### src/rtl/if_stage_pkg.sv
// Shared definitions for the fetch stage: FSM encoding, default instruction words and
// a saturating counter helper.
package if_stage_pkg;

  typedef enum logic [1:0] {
    StBoot = 2'd0,
    StRun  = 2'd1,
    StHalt = 2'd2
  } fetch_state_e;

  localparam logic [31:0] NopInstrDefault  = 32'h0000_0000;
  localparam logic [31:0] HaltInstrDefault = 32'hFFFF_FFFF;

  function automatic logic [31:0] sat_inc(input logic [31:0] v);
    return (v == 32'hFFFF_FFFF) ? v : v + 32'd1;
  endfunction

endpackage

### src/rtl/if_stage_if_id_reg.sv
// Pipeline register {valid, pc, pc4, instr} with load / hold / flush control.
// Flush wins over load; a flush keeps the pc fields and only kills valid and instr.
module if_stage_if_id_reg #(
  parameter int unsigned    W         = 32,
  parameter logic [W-1:0]   NOP_INSTR = '0
) (
  input  logic         clk_i,
  input  logic         rst_ni,
  input  logic         load_i,
  input  logic         flush_i,
  input  logic [W-1:0] pc_i,
  input  logic [W-1:0] pc4_i,
  input  logic [W-1:0] instr_i,
  output logic         valid_o,
  output logic [W-1:0] pc_o,
  output logic [W-1:0] pc4_o,
  output logic [W-1:0] instr_o
);

  logic         valid_q;
  logic [W-1:0] pc_q;
  logic [W-1:0] pc4_q;
  logic [W-1:0] instr_q;

  always_ff @(posedge clk_i or negedge rst_ni) begin
    if (!rst_ni) begin
      valid_q <= 1'b0;
      pc_q    <= '0;
      pc4_q   <= '0;
      instr_q <= NOP_INSTR;
    end else if (flush_i) begin
      valid_q <= 1'b0;
      instr_q <= NOP_INSTR;
    end else if (load_i) begin
      valid_q <= 1'b1;
      pc_q    <= pc_i;
      pc4_q   <= pc4_i;
      instr_q <= instr_i;
    end
  end

  assign valid_o = valid_q;
  assign pc_o    = pc_q;
  assign pc4_o   = pc4_q;
  assign instr_o = instr_q;

endmodule

### src/rtl/if_stage.sv
// Fetch stage: PC register, +4 adder, redirect/stall handling, boot/run/halt FSM,
// sticky misalign flag and saturating activity counters feeding the IF/ID register.
module if_stage
  import if_stage_pkg::*;
#(
  parameter int unsigned  W          = 32,
  parameter logic [W-1:0] RESET_PC   = '0,
  parameter logic [W-1:0] NOP_INSTR  = W'(NopInstrDefault),
  parameter logic [W-1:0] HALT_INSTR = W'(HaltInstrDefault)
) (
  input  logic         clk_i,
  input  logic         rst_ni,
  output logic [W-1:0] imem_addr_o,
  input  logic [W-1:0] imem_rdata_i,
  input  logic         stall_i,
  input  logic         redirect_valid_i,
  input  logic [W-1:0] redirect_pc_i,
  output logic         if_id_valid_o,
  output logic [W-1:0] if_id_pc_o,
  output logic [W-1:0] if_id_pc4_o,
  output logic [W-1:0] if_id_instr_o,
  output logic         halted_o,
  output logic         misalign_o,
  output logic [31:0]  fetch_count_o,
  output logic [31:0]  stall_count_o
);

  fetch_state_e state_q, state_d;
  logic [W-1:0] pc_q, pc_d;
  logic         misalign_q, misalign_d;
  logic [31:0]  fetch_cnt_q, fetch_cnt_d;
  logic [31:0]  stall_cnt_q, stall_cnt_d;
  logic [W-1:0] pc_plus4;
  logic [W-1:0] redirect_pc_aligned;
  logic         redirect_misaligned;
  logic         ifid_load;
  logic         ifid_flush;

  assign pc_plus4            = pc_q + W'(4);
  assign redirect_pc_aligned = {redirect_pc_i[W-1:2], 2'b00};
  assign redirect_misaligned = |redirect_pc_i[1:0];

  always_comb begin
    state_d     = state_q;
    pc_d        = pc_q;
    misalign_d  = misalign_q;
    fetch_cnt_d = fetch_cnt_q;
    stall_cnt_d = stall_cnt_q;
    ifid_load   = 1'b0;
    ifid_flush  = 1'b0;
    unique case (state_q)
      StBoot: state_d = StRun;
      StRun: begin
        if (redirect_valid_i) begin
          pc_d       = redirect_pc_aligned;
          ifid_flush = 1'b1;
          misalign_d = misalign_q | redirect_misaligned;
        end else if (stall_i) begin
          stall_cnt_d = sat_inc(stall_cnt_q);
        end else begin
          pc_d        = pc_plus4;
          ifid_load   = 1'b1;
          fetch_cnt_d = sat_inc(fetch_cnt_q);
          if (imem_rdata_i == HALT_INSTR) state_d = StHalt;
        end
      end
      StHalt: begin
        // An older branch resolving in EX overrides the halt.
        if (redirect_valid_i) begin
          state_d    = StRun;
          pc_d       = redirect_pc_aligned;
          ifid_flush = 1'b1;
          misalign_d = misalign_q | redirect_misaligned;
        end else if (!stall_i) begin
          ifid_flush = 1'b1;
        end
      end
      default: state_d = StBoot;
    endcase
  end

  always_ff @(posedge clk_i or negedge rst_ni) begin
    if (!rst_ni) begin
      state_q     <= StBoot;
      pc_q        <= RESET_PC;
      misalign_q  <= 1'b0;
      fetch_cnt_q <= '0;
      stall_cnt_q <= '0;
    end else begin
      state_q     <= state_d;
      pc_q        <= pc_d;
      misalign_q  <= misalign_d;
      fetch_cnt_q <= fetch_cnt_d;
      stall_cnt_q <= stall_cnt_d;
    end
  end

  if_stage_if_id_reg #(
    .W         (W),
    .NOP_INSTR (NOP_INSTR)
  ) u_if_id_reg (
    .clk_i   (clk_i),
    .rst_ni  (rst_ni),
    .load_i  (ifid_load),
    .flush_i (ifid_flush),
    .pc_i    (pc_q),
    .pc4_i   (pc_plus4),
    .instr_i (imem_rdata_i),
    .valid_o (if_id_valid_o),
    .pc_o    (if_id_pc_o),
    .pc4_o   (if_id_pc4_o),
    .instr_o (if_id_instr_o)
  );

  assign imem_addr_o   = pc_q;
  assign halted_o      = (state_q == StHalt);
  assign misalign_o    = misalign_q;
  assign fetch_count_o = fetch_cnt_q;
  assign stall_count_o = stall_cnt_q;

endmodule

### config.mk
export PLATFORM = ihp-sg13g2
export DESIGN_NAME = if_stage
export DESIGN_NICKNAME = d
export VERILOG_FILES = /design/src/rtl/if_stage_pkg.sv /design/src/rtl/if_stage_if_id_reg.sv /design/src/rtl/if_stage.sv
export SDC_FILE = /design/constraint.sdc
export NUM_CORES = 1
export LEC_CHECK = 0
export BUFFER_PORTS_ARGS = -buffer_cell sg13g2_buf_2
export CAP_MARGIN = 10
export CORE_ASPECT_RATIO = 0.6
export CORE_MARGIN = 20
export CORE_UTILIZATION = 48
export DETAILED_ROUTE_END_ITERATION = 10
export PLACE_DENSITY = 0.76
export SYNTH_ARGS = -nofsm -noshare
export SYNTH_HDL_FRONTEND = slang
export SYNTH_SLANG_ARGS = --single-unit
### constraint.sdc
create_clock -name clk_i -period 1.4 [get_ports clk_i]
set_input_delay 0.28 -clock clk_i [delete_from_list [all_inputs] [get_ports clk_i]]
set_output_delay 0.28 -clock clk_i [all_outputs]
set_load 0.005 [all_outputs]
==> qor.txt, run 1 <==
DRT iter0 DRCs -> 403
Ant. Diodes -> 0
YS warnings -> 1
Rows -> 37
Core Area -> 33500 um2
DR vias/cell -> 5.961
total grt overflow -> 0
sequential fraction of the synthesis area -> 0.5615
final hold viol count -> 0
crit path DAT -> 1.59 ns
Place WS -> -0.02840 ns
Final Setup Violations -> 0
commonest cells in the netlist -> dfrbpq_1, nand2_1, buf_1, o21ai_1
area leader, netlist -> dfrbpq_1
vias in the first global route -> 8386
most area-consuming cells after synthesis -> dfrbpq_1, nand2_1, xnor2_1
DR pass1 iterations -> 4
H-tree depth -> 5
DRC errors left -> 0
CTS tree -> built
Gate power share -> 0.111
largest net degree at the start of global routing -> 17
Leak -> 900.6 nW
Mapped Area -> 16580 um2
Syn Inst Count -> 916
maxcap violations -> 0
Min-Delay Path Class -> in -> reg
via count -> 7934
final period utilization -> 0.9621
crit path launch type -> flop
worst-margin pin slew -> 0.4028 ns
RSZ-0062 raised after global routing -> true
tap cells -> 0
Layout fillers -> 1661
fin nets -> 1399
Internal -> 0.01236 W
violated checks -> fanout limit
Cell Pwr Density -> 704.7 nW/um2
Peak supply drop -> 12.51 mV
worst rel slew slack -> 0.8393
die area -> 51490 um2
number of buffers added on ports -> 256
Final Util -> 0.6438
clock latency on the worst-skew pair -> 0.37 ns
Placer Congestion -> 0.5976
initial antenna violation count -> 0
Post-CTS Hold Fix Bufs -> 0
status -> complete, but fails checks
Setup WS post-layout -> 0.05310 ns
Worst Path Max Fanout -> 8
Hold Slack -> 0.08571 ns
final std cells w/o fill -> 1331
Avg Synthesized Cell Area -> 18.10 um2
clk slew on worst S/H paths -> 0.03 ns
register area -> 9315 um2
f_max -> 742.4 MHz
CP endpoint kind -> flop
initial core utilization -> 0.4949
WL/cell -> 29.91 um
Net Sw Power -> 0.002837 W
Synth top area share -> 0.5615
Most used DFF post-synth -> dfrbpq_1
die span in x -> 279.9 um
Die Ht -> 184.0 um
CTS Buffer Depth -> 3
clk root buf -> buf_8
multi-input combinational cell area -> 6318 um2
Sw Share -> 0.1867
DRT Wirelength -> 39810 um
Crit Path Category -> reg -> reg
antenna-violating nets left -> 0
# placed instances -> 1264
clock network power share -> 0.332
Synth Register Bits -> 190
most frequent cell after synthesis -> dfrbpq_1
clk sinks -> 190
Final Skew -> 0.006925 ns
CP required -> 1.64 ns
Reg power frac -> 0.557
gr usage total -> 0.09941
I/O pins -> 263
final worst path period need -> 1.347 ns
share of layout cells above drive strength 1 -> 0.2863
Syn-to-layout area delta -> 30.10%
DP HPWL -> 32170 um
first-pass GRT wire length -> 59670 um
cts bufs inserted -> 49
fin. max-slew vios -> 0
number of distinct library cells after synthesis -> 33
max-fanout violation count -> 1
-- timing repair --
action	in CTS	in global routing
setup endpoints to repair	18	59
setup buffers	3	13
gates resized for setup	5	22
pin swaps	3	19
-- cell type report --
| cell class | instances | share of cell area |
|---|---|---|
| repair buffers | 447 | 0.1893 |
| flip-flops and latches | 190 | 0.4319 |
| clock inverters | 2 | 0.0005048 |
| multi-input cells | 583 | 0.2929 |
| inverters | 54 | 0.01363 |
| clock buffers | 49 | 0.06974 |
| tie cells | 6 | 0.002019 |
-- logic make-up after synthesis --
| family | Yosys count | share of synthesized area |
|---|---|---|
| AO/OA/AOI/OAI | 139 | 0.08461 |
| XOR/XNOR | 78 | 0.06830 |
| buffers and inverters | 142 | 0.06086 |
| flip-flops | 190 | 0.5615 |
| multiplexers | 32 | 0.03514 |
| other | 1 | 0.0004378 |
| AND/OR/NAND/NOR | 334 | 0.1891 |
-- flip-flops by register name, summed over array words and instances (netlist names) --
signal and flops:
fetch_count_o 32, misalign_o 1, u_if_id_reg.instr_o 32, u_if_id_reg.valid_o 1
u_if_id_reg.pc_o 30, stall_count_o 32, imem_addr_o 30, u_if_id_reg.pc4_o 30
state_q 2
-- critical path, stage by stage (launching register included) --
cell and delay, ns:
dfrbpq_1 0.23, nand4_1 0.23, buf_1 0.14, nor2_1 0.07, and4_2 0.25, buf_4 0.14
nor4_1 0.06, xor2_1 0.10
-- cells in the final DEF, fill, tap and decap left out, types with 2 or more instances in the layout --
master,instances
a21o_1,7
a21oi_1,19
a221oi_1,6
a22oi_1,47
and2_1,14
and3_1,5
and4_1,10
and4_2,2
buf_1,139
buf_16,17
buf_2,284
buf_4,10
buf_8,46
dfrbpq_1,186
dfrbpq_2,4
inv_1,56
mux2_1,31
nand2_1,79
nand2b_1,13
nand3_1,54
nand3b_1,5
nand4_1,38
nor2_1,39
nor2_2,4
nor2b_1,6
nor3_1,20
nor3_2,2
nor4_1,14
nor4_2,7
o21ai_1,60
or2_1,4
or3_1,10
or4_1,4
tielo,6
xnor2_1,40
xor2_1,38
-- layer usage --
layer   vias up  GRT usage  part of all wire  wire, um
Metal1     4136          -                 -         -
Metal2     3670     0.2344              0.52     20660
Metal3      126     0.1696              0.47     18540
Metal4        2          0             0.015       602
Metal5        -          0           0.00030        12
-- stage by stage --
step,total power [W],TNS (ns),area [um2]
2_1_floorplan,0.009126,0,16610
3_3_place_gp,0.01014,-0.003374,19800
3_5_place_dp,0.01019,-0.3240,19800
4_1_cts,0.01523,0,21370
5_1_grt,0.01568,-0.2338,21570
6_report,0.01520,0,21570
-- power groups by stage --
| stage | clock (W) | combinational [W] | sequential (W) |
|---|---|---|---|
| 2_1_floorplan | 0 | 0.000674 | 0.00845 |
| 3_3_place_gp | 0 | 0.00166 | 0.00848 |
| 3_5_place_dp | 0 | 0.00168 | 0.00851 |
| 4_1_cts | 0.00508 | 0.00170 | 0.00845 |
| 5_1_grt | 0.00530 | 0.00187 | 0.00851 |
| 6_report | 0.00505 | 0.00169 | 0.00846 |
-- final timing paths --
check / slack [ns] / start / endpoint / cells past startpoint
max in group asynchronous: 0.78 / rst_ni / fetch_count_o[3]$_DFFE_PN0P_ / 3
setup / recovery: 0.05 / fetch_count_o[22]$_DFFE_PN0P_ / fetch_count_o[14]$_DFFE_PN0P_ / 7
setup reg to reg: 0.05 / fetch_count_o[22]$_DFFE_PN0P_ / fetch_count_o[14]$_DFFE_PN0P_ / 7
hold / removal: 0.09 / imem_rdata_i[30] / u_if_id_reg.instr_o[30]$_DFFE_PN0P_ / 3
min in group asynchronous: 0.21 / rst_ni / u_if_id_reg.instr_o[18]$_DFFE_PN0P_ / 1
hold reg to reg: 0.28 / u_if_id_reg.pc4_o[18]$_DFFE_PN0P_ / u_if_id_reg.pc4_o[18]$_DFFE_PN0P_ / 2
Note: power is estimated with default switching activity, not from simulation.
==> run 2: changes to the inputs <==
--- a/config.mk
+++ b/config.mk
@@ -9,9 +9,9 @@
 export CAP_MARGIN = 10
 export CORE_ASPECT_RATIO = 0.6
 export CORE_MARGIN = 20
-export CORE_UTILIZATION = 48
+export CORE_UTILIZATION = 54
 export DETAILED_ROUTE_END_ITERATION = 10
-export PLACE_DENSITY = 0.76
+export PLACE_DENSITY = 0.81
 export SYNTH_ARGS = -nofsm -noshare
 export SYNTH_HDL_FRONTEND = slang
 export SYNTH_SLANG_ARGS = --single-unit
==> constraint.sdc (replaced) <==
create_clock -name clk_i -period 1.3 [get_ports clk_i]
set_input_delay 0.26 -clock clk_i [delete_from_list [all_inputs] [get_ports clk_i]]
set_output_delay 0.26 -clock clk_i [all_outputs]
set_load 0.005 [all_outputs]
==> qor.txt, run 2 (synthesis results as in run 1) <==
DRT iter0 DRCs -> 524 (+30%)
initial antenna violation count -> 0 (unchanged)
Peak supply drop -> 13.80 mV (+10%)
final period utilization -> 0.9807 (+0.01866)
tap cells -> 0 (unchanged)
gr usage total -> 0.1138 (+0.01442)
Worst Path Max Fanout -> 8 (unchanged)
WL/cell -> 30.29 um (+1.3%)
violated checks -> fanout limit
DRC errors left -> 0 (unchanged)
Pwr Total -> 0.01658 W (+9.1%)
# placed instances -> 1316 (+4.1%)
initial core utilization -> 0.5554 (+0.06056)
Die Ht -> 175.7 um (-4.5%)
Core Area -> 29850 um2 (-11%)
status -> complete, but fails checks
Hold Slack -> 0.08327 ns (-0.002436 ns)
Placer Congestion -> 0.5580 (-6.6%)
worst-margin pin slew -> 0.2320 ns (-0.1709 ns)
maxcap violations -> 0 (unchanged)
DR pass1 iterations -> 5 (+1)
first-pass GRT wire length -> 62020 um (+3.9%)
final std cells w/o fill -> 1396 (+4.9%)
I/O pins -> 263 (unchanged)
die area -> 46780 um2 (-9.2%)
Ant. Diodes -> 0 (unchanged)
fin nets -> 1463 (+4.6%)
final hold viol count -> 0 (unchanged)
DP HPWL -> 33200 um (+3.2%)
clk sinks -> 190 (unchanged)
Min-Delay Path Class -> in -> reg
Cell Pwr Density -> 737.0 nW/um2 (+4.6%)
CTS Buffer Depth -> 3 (unchanged)
Final Skew -> 0.007764 ns (+0.0008383 ns)
clk root buf -> buf_8
f_max -> 784.3 MHz (+5.6%)
worst rel slew slack -> 0.9075 (+0.06814)
Leak -> 646.8 nW (-28%)
Syn-to-layout area delta -> 35.72%
crit path DAT -> 1.51 ns (-0.08 ns)
vias in the first global route -> 8538 (+1.8%)
fin. max-slew vios -> 0 (unchanged)
die span in x -> 266.2 um (-4.9%)
Post-CTS Hold Fix Bufs -> 0 (unchanged)
clk slew on worst S/H paths -> 0.03 ns (about the same)
H-tree depth -> 5 (unchanged)
final worst path period need -> 1.275 ns (-0.07195 ns)
Final Setup Violations -> 0 (unchanged)
number of buffers added on ports -> 256 (unchanged)
largest net degree at the start of global routing -> 17 (unchanged)
DRT Wirelength -> 42290 um (+6.2%)
CP required -> 1.53 ns (-0.11 ns)
via count -> 8541 (+7.7%)
DR vias/cell -> 6.118 (+2.6%)
cts bufs inserted -> 49 (unchanged)
antenna-violating nets left -> 0 (unchanged)
share of layout cells above drive strength 1 -> 0.3166 (+0.03037)
Rows -> 35 (-5.4%)
Crit Path Category -> reg -> reg
crit path launch type -> flop
CTS tree -> built
CP endpoint kind -> flop
leading cell type in the layout, fill and taps excluded -> buf_2
RSZ-0062 raised after global routing -> true
Final Util -> 0.7539 (+0.1100)
most frequent cells in the layout -> buf_2, dfrbpq_1, buf_1
total grt overflow -> 0 (unchanged)
clock latency on the worst-skew pair -> 0.37 ns (about the same)
max-fanout violation count -> 1 (unchanged)
## run 2: worst paths after layout
path | from | slack (ns) | depth (start not counted) | end
worst max-delay path | imem_addr_o[10]$_DFFE_PN0P_ | 0.03 | 7 | u_if_id_reg.pc4_o[22]$_DFFE_PN0P_
worst min-delay path | redirect_pc_i[12] | 0.08 | 3 | imem_addr_o[12]$_DFFE_PN0P_
worst max register to register | imem_addr_o[10]$_DFFE_PN0P_ | 0.03 | 7 | u_if_id_reg.pc4_o[22]$_DFFE_PN0P_
worst min register to register | u_if_id_reg.pc4_o[5]$_DFFE_PN0P_ | 0.28 | 2 | u_if_id_reg.pc4_o[5]$_DFFE_PN0P_
max in group asynchronous | rst_ni | 0.67 | 4 | u_if_id_reg.pc4_o[30]$_DFFE_PN0P_
min in group asynchronous | rst_ni | 0.16 | 1 | u_if_id_reg.instr_o[7]$_DFFE_PN0P_
## run 2: worst max-delay path: stages, from the launching register on
cell	delay [ns]
dfrbpq_2	0.18
nand4_1	0.10
buf_2	0.12
nor3_2	0.13
buf_8	0.12
nand4_1	0.21
xor2_1	0.16
o21ai_1	0.11
## run 2: metrics by stage
stage          worst slack, ns  cell area, um2   TNS, ns
5_1_grt               -0.06670           22500   -0.6349
6_report               0.02505           22500         0
3_3_place_gp           -0.1307           20370    -2.209
2_1_floorplan         -0.01616           16620  -0.01616
4_1_cts               0.001098           21980         0
3_5_place_dp           -0.1164           20370    -5.602
## run 2: what timing repair did
| action | 4_1_cts | 5_1_grt |
|---|---|---|
| pin swaps | 8 | 29 |
| setup buffers | 7 | 23 |
| resized for setup | 8 | 59 |
| endpoints found under the setup margin | 21 | 134 |
## run 2: cell type report
class	instances	area [um2]
flip-flops and latches	190	9330
fillers	1236	7347
multi-input cells	583	6463
repair buffers	511	4848
clock buffers	50	1511
inverters	54	293.9
tie cells	6	43.55
clock inverters	2	10.89
## run 2: per-layer routing
layer	part of all wire	up-vias	wire, um	GRT usage
Metal2	0.53	3956	22560	0.2856
Metal4	0.042	7	1760	0.003885
Metal1	-	4264	-	-
Metal3	0.42	314	17940	0.1771
Metal5	0.00085	-	36	0
## run 2: report_power, final
part           switching [W]  internal (W)  total, W
Combinational        0.00104      0.000991   0.00203
Clock                0.00186       0.00366   0.00552
Sequential          0.000282       0.00875   0.00903
==> run 3: changes to the inputs <==
--- a/config.mk
+++ b/config.mk
@@ -11,6 +11,7 @@
 export CORE_MARGIN = 20
 export CORE_UTILIZATION = 54
 export DETAILED_ROUTE_END_ITERATION = 10
+export MAX_ROUTING_LAYER = Metal4
 export PLACE_DENSITY = 0.81
 export SYNTH_ARGS = -nofsm -noshare
 export SYNTH_HDL_FRONTEND = slang
==> qor.txt, run 3 (synthesis results as in run 1) <==
status -> complete, but fails checks
violated checks -> fanout limit
Syn-to-layout area delta -> 35.32%
final worst path period need -> 1.270 ns (-0.005320 ns)
Placer Congestion -> 0.6971 (+25%)
Post-CTS Hold Fix Bufs -> 0 (unchanged)
Gate power share -> 0.122 (about the same)
vias in the first global route -> 8555 (+0.20%)
# placed instances -> 1316 (unchanged)
final hold viol count -> 0 (unchanged)
Min-Delay Path Class -> in -> reg
DR pass1 iterations -> 5 (unchanged)
initial antenna violation count -> 0 (unchanged)
clk root buf -> buf_8
crit path DAT -> 1.50 ns (about the same)
worst-margin pin slew -> 0.2363 ns (+0.004351 ns)
total grt overflow -> 0 (unchanged)
WL/cell -> 30.06 um (-0.78%)
clock latency on the worst-skew pair -> 0.37 ns (about the same)
Die Ht -> 175.7 um (unchanged)
Worst path slowest cell -> dfrbpq_2
gr usage total -> 0.1574 (+0.04355)
first-pass GRT wire length -> 62100 um (+0.13%)
Final Setup Violations -> 0 (unchanged)
Final Skew -> 0.007735 ns (-0.00002854 ns)
die area -> 46780 um2 (unchanged)
leading cell type in the layout, fill and taps excluded -> buf_2
share of layout cells above drive strength 1 -> 0.3128 (-0.003850)
Peak supply drop -> 13.76 mV (-0.30%)
I/O pins -> 263 (unchanged)
cts bufs inserted -> 49 (unchanged)
CP endpoint kind -> flop
via count -> 8505 (-0.42%)
largest net degree at the start of global routing -> 17 (unchanged)
number of buffers and inverters on the critical path -> 4 (+2)
DP HPWL -> 33200 um (unchanged)
clock network power share -> 0.332 (about the same)
die span in x -> 266.2 um (unchanged)
clk sinks -> 190 (unchanged)
Sw Share -> 0.1904 (-0.001113)
number of buffers added on ports -> 256 (unchanged)
Final Util -> 0.7516 (-0.002249)
clk slew on worst S/H paths -> 0.03 ns (about the same)
max-fanout violation count -> 1 (unchanged)
Ant. Diodes -> 0 (unchanged)
Rows -> 35 (unchanged)
Top delay family on crit path -> buffers and inverters
crit path launch type -> flop
antenna-violating nets left -> 0 (unchanged)
DRT iter0 DRCs -> 538 (+2.7%)
f_max -> 787.6 MHz (+0.42%)
Crit path largest cell delay -> 0.18 ns (-0.03 ns)
DRC errors left -> 0 (unchanged)
Worst Path Max Fanout -> 8 (unchanged)
fin nets -> 1461 (-0.14%)
Layout fillers -> 1245 (+0.73%)
worst rel slew slack -> 0.9057 (-0.001735)
Leak -> 649.3 nW (+0.38%)
RSZ-0062 raised after global routing -> true
Crit Path Category -> reg -> reg
H-tree depth -> 5 (unchanged)
tap cells -> 0 (unchanged)
CP required -> 1.53 ns (about the same)
Hold Slack -> 0.07814 ns (-0.005136 ns)
CTS Buffer Depth -> 3 (unchanged)
initial core utilization -> 0.5554 (unchanged)
CTS tree -> built
worst path cell trace -> nand4_1 -> buf_2 -> nor3_2 -> buf_8 -> buf_8 -> nand3b_1 -> buf_2 -> xor2_1 -> o21ai_1
most frequent cells in the layout -> buf_2, dfrbpq_1, buf_1
Core Area -> 29850 um2 (unchanged)
maxcap violations -> 0 (unchanged)
DRT Wirelength -> 41900 um (-0.92%)
final period utilization -> 0.9766 (-0.004092)
DR vias/cell -> 6.101 (-0.28%)
Reg power frac -> 0.545 (about the same)
fin. max-slew vios -> 0 (unchanged)
Cell Pwr Density -> 738.0 nW/um2 (+0.13%)
Net Sw Power -> 0.003152 W (-0.75%)
Internal -> 0.01340 W (about the same)
final std cells w/o fill -> 1394 (-0.14%)
[run 3: changes by cell type in the layout (fill, tap and decap cells not counted), moves of 3 or more]
cell      delta
dfrbpq_2     -3
buf_4        -3
dfrbpq_1     +3
buf_2        +3
[run 3: worst paths after layout]
kind	from	to	slack [ns]	cells after the start
min in group asynchronous	rst_ni	u_if_id_reg.instr_o[7]$_DFFE_PN0P_	0.16	1
max	imem_addr_o[10]$_DFFE_PN0P_	u_if_id_reg.pc4_o[27]$_DFFE_PN0P_	0.03	9
min	imem_rdata_i[30]	u_if_id_reg.instr_o[30]$_DFFE_PN0P_	0.08	3
max in group asynchronous	rst_ni	u_if_id_reg.pc4_o[30]$_DFFE_PN0P_	0.67	4
max reg2reg	imem_addr_o[10]$_DFFE_PN0P_	u_if_id_reg.pc4_o[27]$_DFFE_PN0P_	0.03	9
min reg2reg	u_if_id_reg.pc_o[4]$_DFFE_PN0P_	u_if_id_reg.pc_o[4]$_DFFE_PN0P_	0.28	2
[run 3: timing repair]
item	CTS	global route
pin swaps	8	30
setup buffers	7	21
gates resized for setup	8	52
gates cloned	0	0
endpoints found under the setup margin	21	131
[run 3: power groups by stage]
stage                     clock network, W  registers (W)  logic, W
after global routing               0.00577        0.00908   0.00221
after floorplan                          0        0.00910  0.000726
after global placement                   0        0.00906   0.00193
after detailed placement                 0        0.00908   0.00199
final                              0.00550        0.00903   0.00202
after CTS                          0.00553        0.00902   0.00201
[run 3: layout make-up]
cell class                      instances  area, um2  area share
Clock buffer                           50       1511     0.06737
Tie cell                                6      43.55    0.001941
Multi-Input combinational cell        583       6432      0.2867
Sequential cell                       190       9324      0.4156
Clock inverter                          2      10.89   0.0004853
Timing Repair Buffer                  509       4817      0.2147
Inverter                               54      293.9     0.01310
[run 3: through the flow]
step                setup slack (ns)  area (um2)  total power (W)  setup TNS (ns)
global route                -0.05577       22430          0.01707         -0.4711
finish                       0.03037       22430          0.01656               0
global placement             -0.1307       20370          0.01099          -2.209
detailed placement           -0.1164       20370          0.01106          -5.602
floorplan                   -0.01616       16620         0.009831        -0.01616
CTS                         0.001098       21980          0.01655               0
[run 3: tightest hold or removal path, stage by stage]
cell and delay, ns:
buf_2 0.07, nand3_1 0.04, nand2_1 0.04
[run 3: routing by layer]
| metal | track usage | wire length, um | vias to the layer above |
|---|---|---|---|
| Metal1 | - | - | 4270 |
| Metal3 | 0.1768 | 18020 | 292 |
| Metal2 | 0.2868 | 22070 | 3943 |
| Metal4 | 0.003515 | 1816 | 0 |
| Metal5 | - | 0 | - |
